## config.mk

```make
export PLATFORM = asap7
export DESIGN_NAME = pc_fetch_unit
export DESIGN_NICKNAME = d
export VERILOG_FILES = /design/src/rtl/pc_fetch_unit.sv
export SDC_FILE = /design/constraint.sdc
export NUM_CORES = 1
export LEC_CHECK = 0
export ABC_AREA = 1
export BUFFER_PORTS_ARGS = -buffer_cell BUFx3_ASAP7_75t_R
export CAP_MARGIN = 20
export CORE_MARGIN = 1
export CORE_UTILIZATION = 60
export CORNER = BC
export DETAILED_ROUTE_END_ITERATION = 16
export PLACE_DENSITY = 0.85
export REMOVE_ABC_BUFFERS = 1
export SYNTH_ARGS = -nofsm -noshare
export SYNTH_HDL_FRONTEND = slang
export SYNTH_SLANG_ARGS = --single-unit
```

## constraint.sdc

```tcl
# times in ps, capacitances in fF
create_clock -name clk -period 900 [get_ports clk]
set_input_delay 180 -clock clk [delete_from_list [all_inputs] [get_ports clk]]
set_output_delay 180 -clock clk [all_outputs]
set_load 1 [all_outputs]
```

## src/rtl/pc_fetch_unit.sv

```systemverilog
// rtl/pc_fetch_unit.sv - program counter and next-PC selection for the single-cycle datapath
module pc_fetch_unit #(
    parameter logic [31:0] RESET_PC    = 32'h0000_0000,
    parameter logic [5:0]  HALT_OPCODE = 6'b111111,
    parameter int          CNT_WIDTH   = 32
) (
    input  logic                 clk,
    input  logic                 reset,
    input  logic                 stall,
    input  logic                 branch_taken,
    input  logic                 jump,
    input  logic [31:0]          instruction,
    output logic [31:0]          pc,
    output logic [31:0]          pc_plus4,
    output logic                 valid,
    output logic                 halted,
    output logic [CNT_WIDTH-1:0] fetch_count
);

    typedef enum logic [1:0] {
        BOOT = 2'd0,
        RUN  = 2'd1,
        HALT = 2'd2
    } state_t;

    state_t               state_q;
    state_t               state_next;
    logic [31:0]          pc_q;
    logic [31:0]          pc_next;
    logic [CNT_WIDTH-1:0] count_q;
    logic [CNT_WIDTH-1:0] count_next;
    logic                 count_inc;
    logic [31:0]          jump_target;
    logic [31:0]          branch_target;
    logic                 is_halt_op;

    assign pc_plus4      = pc_q + 32'd4;
    assign jump_target   = {pc_plus4[31:28], instruction[25:0], 2'b00};
    assign branch_target = pc_plus4 + {{14{instruction[15]}}, instruction[15:0], 2'b00};
    assign is_halt_op    = (instruction[31:26] == HALT_OPCODE);

    always_ff @(posedge clk or posedge reset) begin
        if (reset) begin
            state_q <= BOOT;
            pc_q    <= RESET_PC;
            count_q <= '0;
        end else begin
            state_q <= state_next;
            pc_q    <= pc_next;
            count_q <= count_next;
        end
    end

    // Rules in RUN are evaluated in priority order: halt, stall, jump, branch, sequential.
    always_comb begin
        state_next = state_q;
        pc_next    = pc_q;
        count_inc  = 1'b0;
        case (state_q)
            BOOT: state_next = RUN;
            RUN: begin
                if (is_halt_op && !stall) begin
                    state_next = HALT;
                    count_inc  = 1'b1;
                end else if (stall) begin
                    count_inc = 1'b0;
                end else if (jump) begin
                    pc_next   = jump_target;
                    count_inc = 1'b1;
                end else if (branch_taken) begin
                    pc_next   = branch_target;
                    count_inc = 1'b1;
                end else begin
                    pc_next   = pc_plus4;
                    count_inc = 1'b1;
                end
            end
            HALT:    state_next = HALT;
            default: state_next = BOOT;
        endcase
    end

    // Retired-fetch counter saturates rather than wrapping.
    always_comb begin
        count_next = count_q;
        if (count_inc && (count_q != {CNT_WIDTH{1'b1}})) begin
            count_next = count_q + CNT_WIDTH'(1);
        end
    end

    assign pc          = pc_q;
    assign valid       = (state_q == RUN);
    assign halted      = (state_q == HALT);
    assign fetch_count = count_q;

endmodule
```

## asap7_excerpts/config.mk

```make
# Some lines of asap7/config.mk
# The design's config.mk overrides what is set with ?=.
export DONT_USE_CELLS          = *x1p*_ASAP7* *xp*_ASAP7*
export DONT_USE_CELLS          += SDF* ICG*
export IO_PLACER_H             ?= M4
export IO_PLACER_V             ?= M5
export PLACE_DENSITY ?= 0.60
export MIN_ROUTING_LAYER       ?= M2
export MIN_CLK_ROUTING_LAYER   ?= M4
export MAX_ROUTING_LAYER       ?= M7
```

## asap7_excerpts/tech.lef

```lef
# Some lines of asap7/lef/asap7_tech_1x_201209.lef
LAYER M2
  TYPE ROUTING ;
  DIRECTION HORIZONTAL ;
  WIDTH 0.018 ;
  PITCH 0.045 0.036 ;
END M2
LAYER M3
  TYPE ROUTING ;
  DIRECTION VERTICAL ;
  PITCH 0.036 ;
  WIDTH 0.018 ;
END M3
LAYER M4
  TYPE ROUTING ;
  DIRECTION HORIZONTAL ;
  PITCH 0.048 ;
  WIDTH 0.024 ;
END M4
LAYER M5
  TYPE ROUTING ;
  DIRECTION VERTICAL ;
  PITCH 0.048 ;
  WIDTH 0.024 ;
END M5
LAYER M6
  TYPE ROUTING ;
  DIRECTION HORIZONTAL ;
  PITCH 0.064 ;
  WIDTH 0.032 ;
END M6
LAYER M7
  TYPE ROUTING ;
  DIRECTION VERTICAL ;
  PITCH 0.064 ;
  WIDTH 0.032 ;
  TYPE ROUTING ;
  DIRECTION VERTICAL ;
END M7
# Some lines of asap7/lef/asap7sc7p5t_28_R_1x_220121a.lef
SITE asap7sc7p5t
  CLASS CORE ;
  SIZE 0.054 BY 0.270 ;
END asap7sc7p5t
```

## asap7_excerpts/setRC.tcl

```tcl
# Some lines of asap7/setRC.tcl
# kohm/um and fF/um, for estimates until the routed wires are extracted.
set_layer_rc -layer M2 -resistance 4.62311E-02 -capacitance 1.84542E-01
set_layer_rc -layer M3 -resistance 3.63251E-02 -capacitance 1.53955E-01
set_layer_rc -layer M4 -resistance 2.03083E-02 -capacitance 1.89434E-01
set_layer_rc -layer M5 -resistance 1.93005E-02 -capacitance 1.71593E-01
set_layer_rc -layer M6 -resistance 1.18619E-02 -capacitance 1.76146E-01
set_layer_rc -layer M7 -resistance 1.25311E-02 -capacitance 1.47030E-01
set_wire_rc -signal -resistance 3.23151E-02 -capacitance 1.73323E-01
set_wire_rc -clock -resistance 5.13971E-02 -capacitance 1.44549E-01
```

## asap7_excerpts/cells.lib

```liberty
/* Parts of the Liberty data used for synthesis and timing (excerpt, values as in the source). It
   holds, for a selection of cell families, the type with the most instances after synthesis of run
   1. Some cells of the worst setup path after synthesis of run 1 are included. Some of that path's
   arcs have their delay table, with only the index points near the path's slews and loads. Where
   several tables fit an arc's edges, the slowest sets its delay; tables that set no delay on this
   path are left out. All files have the units and conditions of the first. Everything else is left
   out. */
/* asap7/lib/NLDM/asap7sc7p5t_AO_RVT_FF_nldm_211120.lib.gz */
library (asap7sc7p5t_AO_RVT_FF_nldm_211120) {
  delay_model : table_lookup;
  capacitive_load_unit (1,ff);
  leakage_power_unit : "1pW";
  time_unit : "1ps";
  voltage_unit : "1V";
  nom_temperature : 0;
  nom_voltage : 0.77;
  operating_conditions (PVT_0P77V_0C) {
    process : 1;
    temperature : 0;
    voltage : 0.77;
  }
  lu_table_template (delay_template_7x7_x1) {
    variable_1 : input_net_transition;
    variable_2 : total_output_net_capacitance;
  }
  cell (AOI21x1_ASAP7_75t_R) {
    area : 0.11664;
    pin (Y) {
      direction : output;
      function : "(!A1 * !B) + (!A2 * !B)";
      timing () {
        related_pin : "A1";
        timing_sense : negative_unate;
        timing_type : combinational;
        cell_fall (delay_template_7x7_x1) {
          index_1 ("20, 40");
          index_2 ("2.88, 5.76, 11.52");
          values ( \
            "15.1407, 21.0177, 32.4802", \
            "19.315, 26.7816, 38.7361" \
          );
        }
      }
    }
    pin (A1) {
      direction : input;
      capacitance : 1.23979;
    }
    pin (A2) {
      direction : input;
      capacitance : 1.08977;
    }
    pin (B) {
      direction : input;
      capacitance : 1.24162;
    }
  }
}
/* asap7/lib/NLDM/asap7sc7p5t_INVBUF_RVT_FF_nldm_220122.lib.gz */
library (asap7sc7p5t_INVBUF_RVT_FF_nldm_211120) {
  cell (INVx1_ASAP7_75t_R) {
    area : 0.04374;
    leakage_power () {
      value : 32.6162;
    }
    pin (Y) {
      direction : output;
      function : "!A";
    }
    pin (A) {
      direction : input;
      capacitance : 0.683716;
    }
  }
}
/* asap7/lib/NLDM/asap7sc7p5t_OA_RVT_FF_nldm_211120.lib.gz */
library (asap7sc7p5t_OA_RVT_FF_nldm_211120) {
  lu_table_template (delay_template_7x7_x1) {
    variable_1 : input_net_transition;
    variable_2 : total_output_net_capacitance;
  }
  cell (OAI21x1_ASAP7_75t_R) {
    area : 0.11664;
    leakage_power () {
      value : 91.5746;
    }
    pin (Y) {
      direction : output;
      function : "(!A1 * !A2) + (!B)";
      timing () {
        related_pin : "A2";
        timing_sense : negative_unate;
        timing_type : combinational;
        cell_rise (delay_template_7x7_x1) {
          index_1 ("5, 10, 20, 40");
          index_2 ("0.72, 1.44");
          values ( \
            "7.62249, 9.5004", \
            "8.79694, 10.7015", \
            "10.6223, 12.7978", \
            "13.2696, 15.9262" \
          );
        }
      }
    }
    pin (A1) {
      direction : input;
      capacitance : 1.23921;
    }
    pin (A2) {
      direction : input;
      capacitance : 1.07892;
    }
    pin (B) {
      direction : input;
      capacitance : 1.37889;
    }
  }
}
/* asap7/lib/NLDM/asap7sc7p5t_SIMPLE_RVT_FF_nldm_211120.lib.gz */
library (asap7sc7p5t_SIMPLE_RVT_FF_nldm_250407) {
  lu_table_template (delay_template_7x7) {
    variable_1 : input_net_transition;
    variable_2 : total_output_net_capacitance;
  }
  cell (NAND2x1_ASAP7_75t_R) {
    area : 0.08748;
    cell_leakage_power : 73.0228;
    leakage_power () {
      value : 73.0228;
    }
    pin (Y) {
      direction : output;
      function : "(!A) + (!B)";
      timing () {
        related_pin : "B";
        timing_sense : negative_unate;
        timing_type : combinational;
        cell_rise (delay_template_7x7) {
          index_1 ("5, 10, 20");
          index_2 ("1.44, 2.88");
          values ( \
            "8.31209, 12.2772", \
            "9.91639, 13.8902", \
            "12.84, 17.2648" \
          );
        }
      }
    }
    pin (A) {
      direction : input;
      capacitance : 1.07898;
    }
    pin (B) {
      direction : input;
      capacitance : 1.08055;
    }
  }
  cell (NOR2x1_ASAP7_75t_R) {
    area : 0.08748;
    cell_leakage_power : 45.8729;
    leakage_power () {
      value : 45.8729;
    }
    pin (Y) {
      direction : output;
      function : "(!A * !B)";
    }
    pin (A) {
      direction : input;
      capacitance : 1.08944;
    }
    pin (B) {
      direction : input;
      capacitance : 1.10419;
    }
  }
  cell (NOR2x2_ASAP7_75t_R) {
    area : 0.1458;
    pin (Y) {
      direction : output;
      function : "(!A * !B)";
      timing () {
        related_pin : "B";
        timing_sense : negative_unate;
        timing_type : combinational;
        cell_fall (delay_template_7x7) {
          index_1 ("20, 40");
          index_2 ("1.44, 2.88");
          values ( \
            "8.93499, 11.553", \
            "11.2469, 14.6501" \
          );
        }
      }
    }
    pin (A) {
      direction : input;
      capacitance : 2.10831;
    }
    pin (B) {
      direction : input;
      capacitance : 2.22658;
    }
  }
  cell (XOR2x1_ASAP7_75t_R) {
    area : 0.17496;
    pin (Y) {
      direction : output;
      function : "(A * !B) + (!A * B)";
      timing () {
        related_pin : "A";
        timing_sense : positive_unate;
        timing_type : combinational;
        when : "!B";
        cell_rise (delay_template_7x7) {
          index_1 ("5, 10");
          index_2 ("0.72, 1.44");
          values ( \
            "12.8193, 14.9016", \
            "14.3299, 16.3972" \
          );
        }
      }
    }
    pin (A) {
      direction : input;
      capacitance : 1.70045;
    }
    pin (B) {
      direction : input;
      capacitance : 1.69692;
    }
  }
}
```

The excerpt's cells in the synthesized netlist of run 1

Instances and area:

| cell             | count | total area (µm²) |
|---|---|---|
| INVx1            | 150   | 6.561 |
| NAND2x1          | 108   | 9.448 |
| NOR2x1           | 102   | 8.923 |
| OAI21x1          | 78    | 9.098 |
| AOI21x1          | 55    | 6.415 |
| NOR2x2           | 21    | 3.062 |
| XOR2x1           | 4     | 0.700 |
| other types (37) | 396   | 63.277 |
| total            | 914   | 107.484 |

Slew, load and delay along the worst setup path after synthesis of run 1

No wires, ideal clock.

Path kind: input-to-reg
Input arrival: 180.0 ps

Arcs:

| cell    | pins      | edges        | input slew (ps) | load capacitance (fF) | cell delay (ps) | arrival at the output (ps) |
|---|---|---|---|---|---|---|
| NAND2x1 | B to Y    | fall to rise | 0.0             | 1.65                  | 7.3             | 187.3 |
| FAx1    | CI to CON | rise to fall | 22.7            | 2.34                  | 23.0            | 210.3 |
| FAx1    | CI to CON | fall to rise | 33.2            | 1.30                  | 24.9            | 235.2 |
| INVx1   | A to Y    | rise to fall | 35.6            | 1.34                  | 11.9            | 247.1 |
| NAND3x1 | B to Y    | fall to rise | 14.6            | 2.30                  | 16.8            | 263.9 |
| AOI21x1 | A1 to Y   | rise to fall | 25.4            | 3.38                  | 17.4            | 281.3 |
| NAND2x1 | A to Y    | fall to rise | 23.1            | 1.09                  | 14.2            | 295.5 |
| AOI21x1 | A2 to Y   | rise to fall | 15.4            | 2.70                  | 12.1            | 307.6 |
| AOI21x1 | A2 to Y   | fall to rise | 17.6            | 5.83                  | 23.7            | 331.3 |
| NOR2x2  | B to Y    | rise to fall | 39.2            | 2.18                  | 12.9            | 344.2 |
| NOR2x1  | B to Y    | fall to rise | 14.7            | 1.53                  | 10.8            | 355.0 |
| OA21x2  | A1 to Y   | rise to rise | 14.3            | 1.70                  | 18.9            | 373.9 |
| XOR2x1  | A to Y    | rise to rise | 9.6             | 1.10                  | 15.3            | 389.2 |
| NOR2x1  | B to Y    | rise to fall | 13.5            | 1.08                  | 8.8             | 398.0 |
| OAI21x1 | A2 to Y   | fall to rise | 13.5            | 0.62                  | 9.2             | 407.2 |

Arrival time: 407.2 ps
Required time: 885.0 ps
Path slack: 477.8 ps

==> flow_metrics.env, run 1 <==
export IMPL_worstMarginPinSlew_ps=249
export IMPL_postSynthAreaPerCell_um2=0.118
export IMPL_htree_levels=3
export IMPL_die_area_um2=237
export IMPL_r2r_start="pc[2]$_DFFE_PP0P_"
export IMPL_wl_um=2480
export IMPL_row_count=49
export IMPL_rsz0062_at_grt="no"
export IMPL_drv_slew=0
export IMPL_synthCells=914
export IMPL_pre_cts_ws_ps=347
export IMPL_ant_nets=0
export IMPL_synthFlopType="DFFASRHQNx1"
export IMPL_crit_path_max_incr_delay_ps=98
export IMPL_timing_hold_ws_ps=38.0
export IMPL_slew_headroom_pct=22.2
export IMPL_m2_length_um=843
export IMPL_fillCellCount=963
export IMPL_cts_tree="built"
export IMPL_yosys_area_top_type="DFFASRHQNx1"
export IMPL_drc=0
export IMPL_syn_to_final_growth_pct=15.6
export IMPL_status="finished, final reports clean"
export IMPL_nNetsFinal=1135
export IMPL_crit_cells=14
export IMPL_cts_resized_gates=0
export IMPL_grt_overflow=0
export IMPL_critPathLaunchType="primary input"
export IMPL_dp_cells=1183
export IMPL_dpl_hpwl_um=2030
export IMPL_synth_warnings=1
export IMPL_p_total_mw=0.570
export IMPL_ys_seq_elements=64
export IMPL_clock_skew_ps=4.21
export IMPL_drt_iter0_drc=153
export IMPL_post_cts_setup_buffers=0
export IMPL_hold_viol_final=0
export IMPL_routabilityCongestion=0.616
export IMPL_critPathSlowestCell="INVx1"
export IMPL_path_class="primary input to register"
export IMPL_wl_m3_um=1220
export IMPL_fp_coreArea_um2=176
export IMPL_grt_pass1_wl_um=3830
export IMPL_cts_num_sinks=64
export IMPL_crit_path_frequent_cell="OAI21x1"
export IMPL_crit_path_end_kind="register"
export IMPL_die_w_um=15.4
export IMPL_crit_family="buffers and inverters"
export IMPL_crit_required_ps=933
export IMPL_cts_buffers=9
export IMPL_detail_route_wl_per_cell_um=2.07
export IMPL_clkTransAtPathRegs_ps=18
export IMPL_antenna_cells=0
export IMPL_ys_seq_area_share_pct=22.6
export IMPL_power_leakage_nw=70.0
export IMPL_ff_latch_area_um2=24.3
export IMPL_num_io_pins=135
export IMPL_fin_ws_ps=396
export IMPL_die_y_um=15.4
export IMPL_r2r_end="pc[31]$_DFFE_PP0P_"
export IMPL_finalCritPeriodShare_pct=56.0
export IMPL_endpoint="pc[31]$_DFFE_PP0P_"
export IMPL_port_buffers=130
export IMPL_cp_num_buf_inv=3
export IMPL_multi_input_area_um2=73.7
export IMPL_ir_drop_mv=1.29
export IMPL_path_cells="BUFx3 -> INVx1 -> AOI21x1 -> NOR2x1 -> NAND2x2 -> NOR2x1 -> INVx1 -> OAI21x1 -> NAND2x1 -> NAND2x1 -> OAI21x1 -> AOI21x1 -> XOR2x1 -> OAI21x1"
export IMPL_wl_m4_um=321
export IMPL_final_common_cell="INVx1"
export IMPL_track_usage_pct=13.0
export IMPL_clock_path_buffers=2
export IMPL_grt_max_degree=65
export IMPL_syn_area_um2=107
export IMPL_viasPerCell=7.08
export IMPL_final_cells=1199
export IMPL_worstSetupStartpoint="instruction[15]"
export IMPL_most_common_layout_cells="INVx1, BUFx3, NAND2x1, NOR2x1, OAI21x1"
export IMPL_setup_tns_final_ps=0
export IMPL_drive_above_1_share_pct=29.8
export IMPL_path_max_fanout=29
export IMPL_drv_cap=0
export IMPL_first_global_vias=7731
export IMPL_dr_pass1_iters=4
export IMPL_period_needed_ps=504
export IMPL_root_buffer="BUFx4"
export IMPL_min_delay_start="fetch_count[31]$_DFFE_PP0P_"
export IMPL_synth_area_leaders="DFFASRHQNx1, NAND2x1, OAI21x1"
export IMPL_postCtsHoldBufs=0
export IMPL_final_area_um2=124
export IMPL_power_density_mw_per_mm2=4590
export IMPL_hold_depth=1
export IMPL_ys_types=44
export IMPL_rr_worst_depth=17
export IMPL_clkLatencyLatePin_ps=50
export IMPL_final_util_pct=70.4
export IMPL_worstPathArrival_ps=537
export IMPL_final_setup_viol_count=0
export IMPL_rrSetupSlack_ps=485
export IMPL_fmax_mhz=1980
export IMPL_synthArstFlopShare_pct=100
export IMPL_num_vias=8483
export IMPL_postPlaceCellArea_um2=123
export IMPL_yosysTopAreaCellShare_pct=22.6
export IMPL_initial_utilization_pct=60.9
export IMPL_hp_class="register to register"
-- report_power, final --
group	switching [mW]	internal, mW
combinational	0.195	0.157
clock	0.0488	0.0293
sequential	0.0264	0.113
total	0.270	0.299
-- Yosys cell counts (all sizes together) (4+ instances only) --
library cell and count:
AO22 11, AND3 14, NAND3 24, OA21 26, DFFASRHQN 64, BUF 25, OR4 4, NOR3 10
XOR2 53, AOI21 55, AO21 61, NOR2 123, AND2 37, OAI21 78, INV 163, NAND2 131
AO221 6
-- area by class of cell --
type,count,share of cell area [%]
clock buffers,9,0.739
tie cells,68,2.39
clock inverters,7,0.681
well taps,98,2.30
flip-flops and latches,64,19.5
multi-input cells,660,59.3
inverters,163,5.91
repair buffers,130,9.15
-- how the worst min path moves through the flow --
stage | to | slack, ps
after floorplan | fetch_count[31]$_DFFE_PP0P_ | 36
after global placement | fetch_count[31]$_DFFE_PP0P_ | 37
after detailed placement | fetch_count[31]$_DFFE_PP0P_ | 38
after CTS | fetch_count[31]$_DFFE_PP0P_ | 38
after global routing | fetch_count[31]$_DFFE_PP0P_ | 39
final | fetch_count[31]$_DFFE_PP0P_ | 38
-- cell families after synthesis --
kind of cell    share of synthesized area (%)
simple gates                             34.2
compound gates                           25.6
buf+inv                                  8.79
flops                                    22.6
xor+xnor                                 8.11
fa+ha+maj                               0.624
other cells                            0.0814
-- routing by layer --
metal	GRT usage (%)	vias up	part of all wire, %
M7	0	-	0
M6	0.0829	0	0.081
M5	2.73	4	3.4
M4	3.55	93	13
M3	26.8	624	49
M2	29.9	4557	34
M1	-	3205	-
-- worst reg2reg max path, stage delays in order, from the launching register on --
cell and delay [ps]:
DFFASRHQNx1 61, NOR2x2 21, NAND2x2 42, NOR2x2 30, NAND2x2 30, NOR2x2 31, AOI21x1 24, OAI21x1 13
NAND2x2 27, NOR2x2 17, NAND2x2 13, NOR2x1 14, NAND2x1 13, NAND2x1 8, OAI21x1 11, AOI21x1 14
XOR2x1 21, OAI21x1 10
-- flip-flops by register name, summed over array words and instances (netlist names) --
| register | count |
|---|---|
| state_q | 2 |
| pc | 30 |
| fetch_count | 32 |
Power figures use the tool's default switching activity.
==> inputs of run 2 (changes only) <==
--- a/config.mk
+++ b/config.mk
@@ -9,10 +9,10 @@
 export BUFFER_PORTS_ARGS = -buffer_cell BUFx3_ASAP7_75t_R
 export CAP_MARGIN = 20
 export CORE_MARGIN = 1
-export CORE_UTILIZATION = 60
+export CORE_UTILIZATION = 59
 export CORNER = BC
 export DETAILED_ROUTE_END_ITERATION = 16
-export PLACE_DENSITY = 0.85
+export PLACE_DENSITY = 0.84
 export REMOVE_ABC_BUFFERS = 1
 export SYNTH_ARGS = -nofsm -noshare
 export SYNTH_HDL_FRONTEND = slang
==> constraint.sdc (replaced) <==
# times in ps, capacitances in fF
create_clock -name clk -period 468 [get_ports clk]
set_input_delay 93.6 -clock clk [delete_from_list [all_inputs] [get_ports clk]]
set_output_delay 93.6 -clock clk [all_outputs]
set_load 1 [all_outputs]
==> run 2 against run 1 <==
Effect of this change: via count grew 0.42%; total power up 95%; critical path depth down 5; clock skew down 1.1 ps; register-to-register slack lost 420 ps; largest cell class unchanged.
==> flow_metrics.env, run 2 (same netlist as run 1, synthesis figures left out) <==
export IMPL_num_io_pins=135
export IMPL_cts_resized_gates=0
export IMPL_period_needed_ps=406
export IMPL_cts_tree="built"
export IMPL_worstPathArrival_ps=312
export IMPL_finalCritPeriodShare_pct=86.7
export IMPL_root_buffer="BUFx4"
export IMPL_fillCellCount=956
export IMPL_ir_drop_mv=2.52
export IMPL_ant_nets=0
export IMPL_crit_path_end_kind="primary output"
export IMPL_setup_tns_final_ps=0
export IMPL_fmax_mhz=2470
export IMPL_grt_overflow=0
export IMPL_r2r_start="pc[2]$_DFFE_PP0P_"
export IMPL_p_total_mw=1.11
export IMPL_drive_above_1_share_pct=30.1
export IMPL_clkTransAtPathRegs_ps=18
export IMPL_path_max_fanout=12
export IMPL_clkLatencyLatePin_ps=49
export IMPL_htree_levels=3
export IMPL_antenna_cells=0
export IMPL_power_density_mw_per_mm2=8930
export IMPL_drv_slew=0
export IMPL_dr_pass1_iters=6
export IMPL_nNetsFinal=1140
export IMPL_hold_depth=1
export IMPL_final_common_cell="INVx1"
export IMPL_drv_cap=0
export IMPL_min_delay_worst_endpoint="fetch_count[31]$_DFFE_PP0P_"
export IMPL_num_vias=8519
export IMPL_path_class="register to primary output"
export IMPL_post_cts_setup_buffers=0
export IMPL_largest_register_ffs=32
export IMPL_initial_utilization_pct=60.4
export IMPL_track_usage_pct=12.8
export IMPL_die_area_um2=240
export IMPL_die_y_um=15.5
export IMPL_rsz0062_at_grt="no"
export IMPL_crit_required_ps=374
export IMPL_slew_headroom_pct=31.2
export IMPL_drt_iter0_drc=164
export IMPL_dpl_hpwl_um=2080
export IMPL_power_leakage_nw=70.6
export IMPL_port_buffers=130
export IMPL_rrSetupSlack_ps=66
export IMPL_rr_worst_depth=17
export IMPL_status="finished, final reports clean"
export IMPL_hp_class="register to register"
export IMPL_die_w_um=15.5
export IMPL_r2r_end="pc[31]$_DFFE_PP0P_"
export IMPL_detail_route_wl_per_cell_um=2.10
export IMPL_critPathLaunchType="register"
export IMPL_row_count=49
export IMPL_hold_viol_final=0
export IMPL_viasPerCell=7.08
export IMPL_clock_skew_ps=3.16
export IMPL_grt_max_degree=65
export IMPL_min_delay_start="fetch_count[31]$_DFFE_PP0P_"
export IMPL_routabilityCongestion=0.625
export IMPL_most_common_layout_cells="INVx1, BUFx3, NAND2x1, NOR2x1, OAI21x1"
export IMPL_fp_coreArea_um2=178
export IMPL_wl_um=2530
export IMPL_drc=0
export IMPL_grt_pass1_wl_um=3920
export IMPL_postCtsHoldBufs=0
export IMPL_cts_num_sinks=64
export IMPL_worstMarginPinSlew_ps=220
export IMPL_final_setup_viol_count=0
export IMPL_cts_buffers=9
export IMPL_syn_to_final_growth_pct=16.0
export IMPL_first_global_vias=7610
export IMPL_clock_path_buffers=2
## run 2: cell count changes in the layout (fill, tap and decap cells not counted)
cell and change:
BUFx8 +1, CKINVDCx5p33 -1, INVx3 -2, BUFx12 +1, INVx4 +1, BUFx3 +5
## run 2: worst max-delay path, cell delays in order, from the launching register on
cell and delay (ps):
DFFASRHQNx1 60, NOR2x2 20, NAND2x2 41, NOR2x2 23, NAND2x2 29, NOR2x2 25, NAND2x2 19, NAND2x1 12
INVx1 9, BUFx3 13
## run 2: worst max path at each step
| stage | start | endpoint | slack (ps) | cells after the start |
|---|---|---|---|---|
| floorplan | pc[2]$_DFFE_PP0P_ | pc[31]$_DFFE_PP0P_ | 97 | 17 |
| global placement | pc[2]$_DFFE_PP0P_ | pc[27]$_DFFE_PP0P_ | 86 | 15 |
| detailed placement | pc[2]$_DFFE_PP0P_ | pc[31]$_DFFE_PP0P_ | 76 | 17 |
| CTS | pc[2]$_DFFE_PP0P_ | pc_plus4[25] | 66 | 8 |
| global route | pc[2]$_DFFE_PP0P_ | pc_plus4[25] | 50 | 8 |
| finish | pc[2]$_DFFE_PP0P_ | pc_plus4[26] | 62 | 9 |
## run 2: per-stage QoR
step           hold slack, ps  cells  area [um2]  setup WS, ps  util (%)
2_1_floorplan            36.0    955         108          96.5         -
4_1_cts                  38.6   1204         125          65.7      70.1
6_report                 38.7   1204         125          62.4      70.1
3_3_place_gp             37.6   1188         123          85.7      69.1
5_1_grt                  39.7   1204         125          50.1      70.1
3_5_place_dp             37.8   1188         123          76.0      69.1
## run 2: report_power, final
part,internal [mW],switching [mW],total (mW)
sequential,0.217,0.0515,0.268
clock,0.0771,0.0902,0.167
combinational,0.302,0.376,0.678
## run 2: layer usage
layer	vias to the layer above	wire length (um)	track usage (%)
M5	0	89	3.19
M3	621	1260	26.2
M2	4585	855	29.7
M1	3213	-	-
M4	100	325	3.34
M7	-	0	0
M6	0	0	0
## run 2: cell type report
cell class	count	area [um2]	share of cell area, %
multi-input combinational	660	73.7	59.1
sequential	64	24.3	19.5
tap	98	2.86	2.29
clock inverter	5	0.467	0.374
inverter	163	7.35	5.89
clock buffer	11	1.33	1.06
tie	68	2.97	2.38
timing repair buffer	135	11.8	9.47
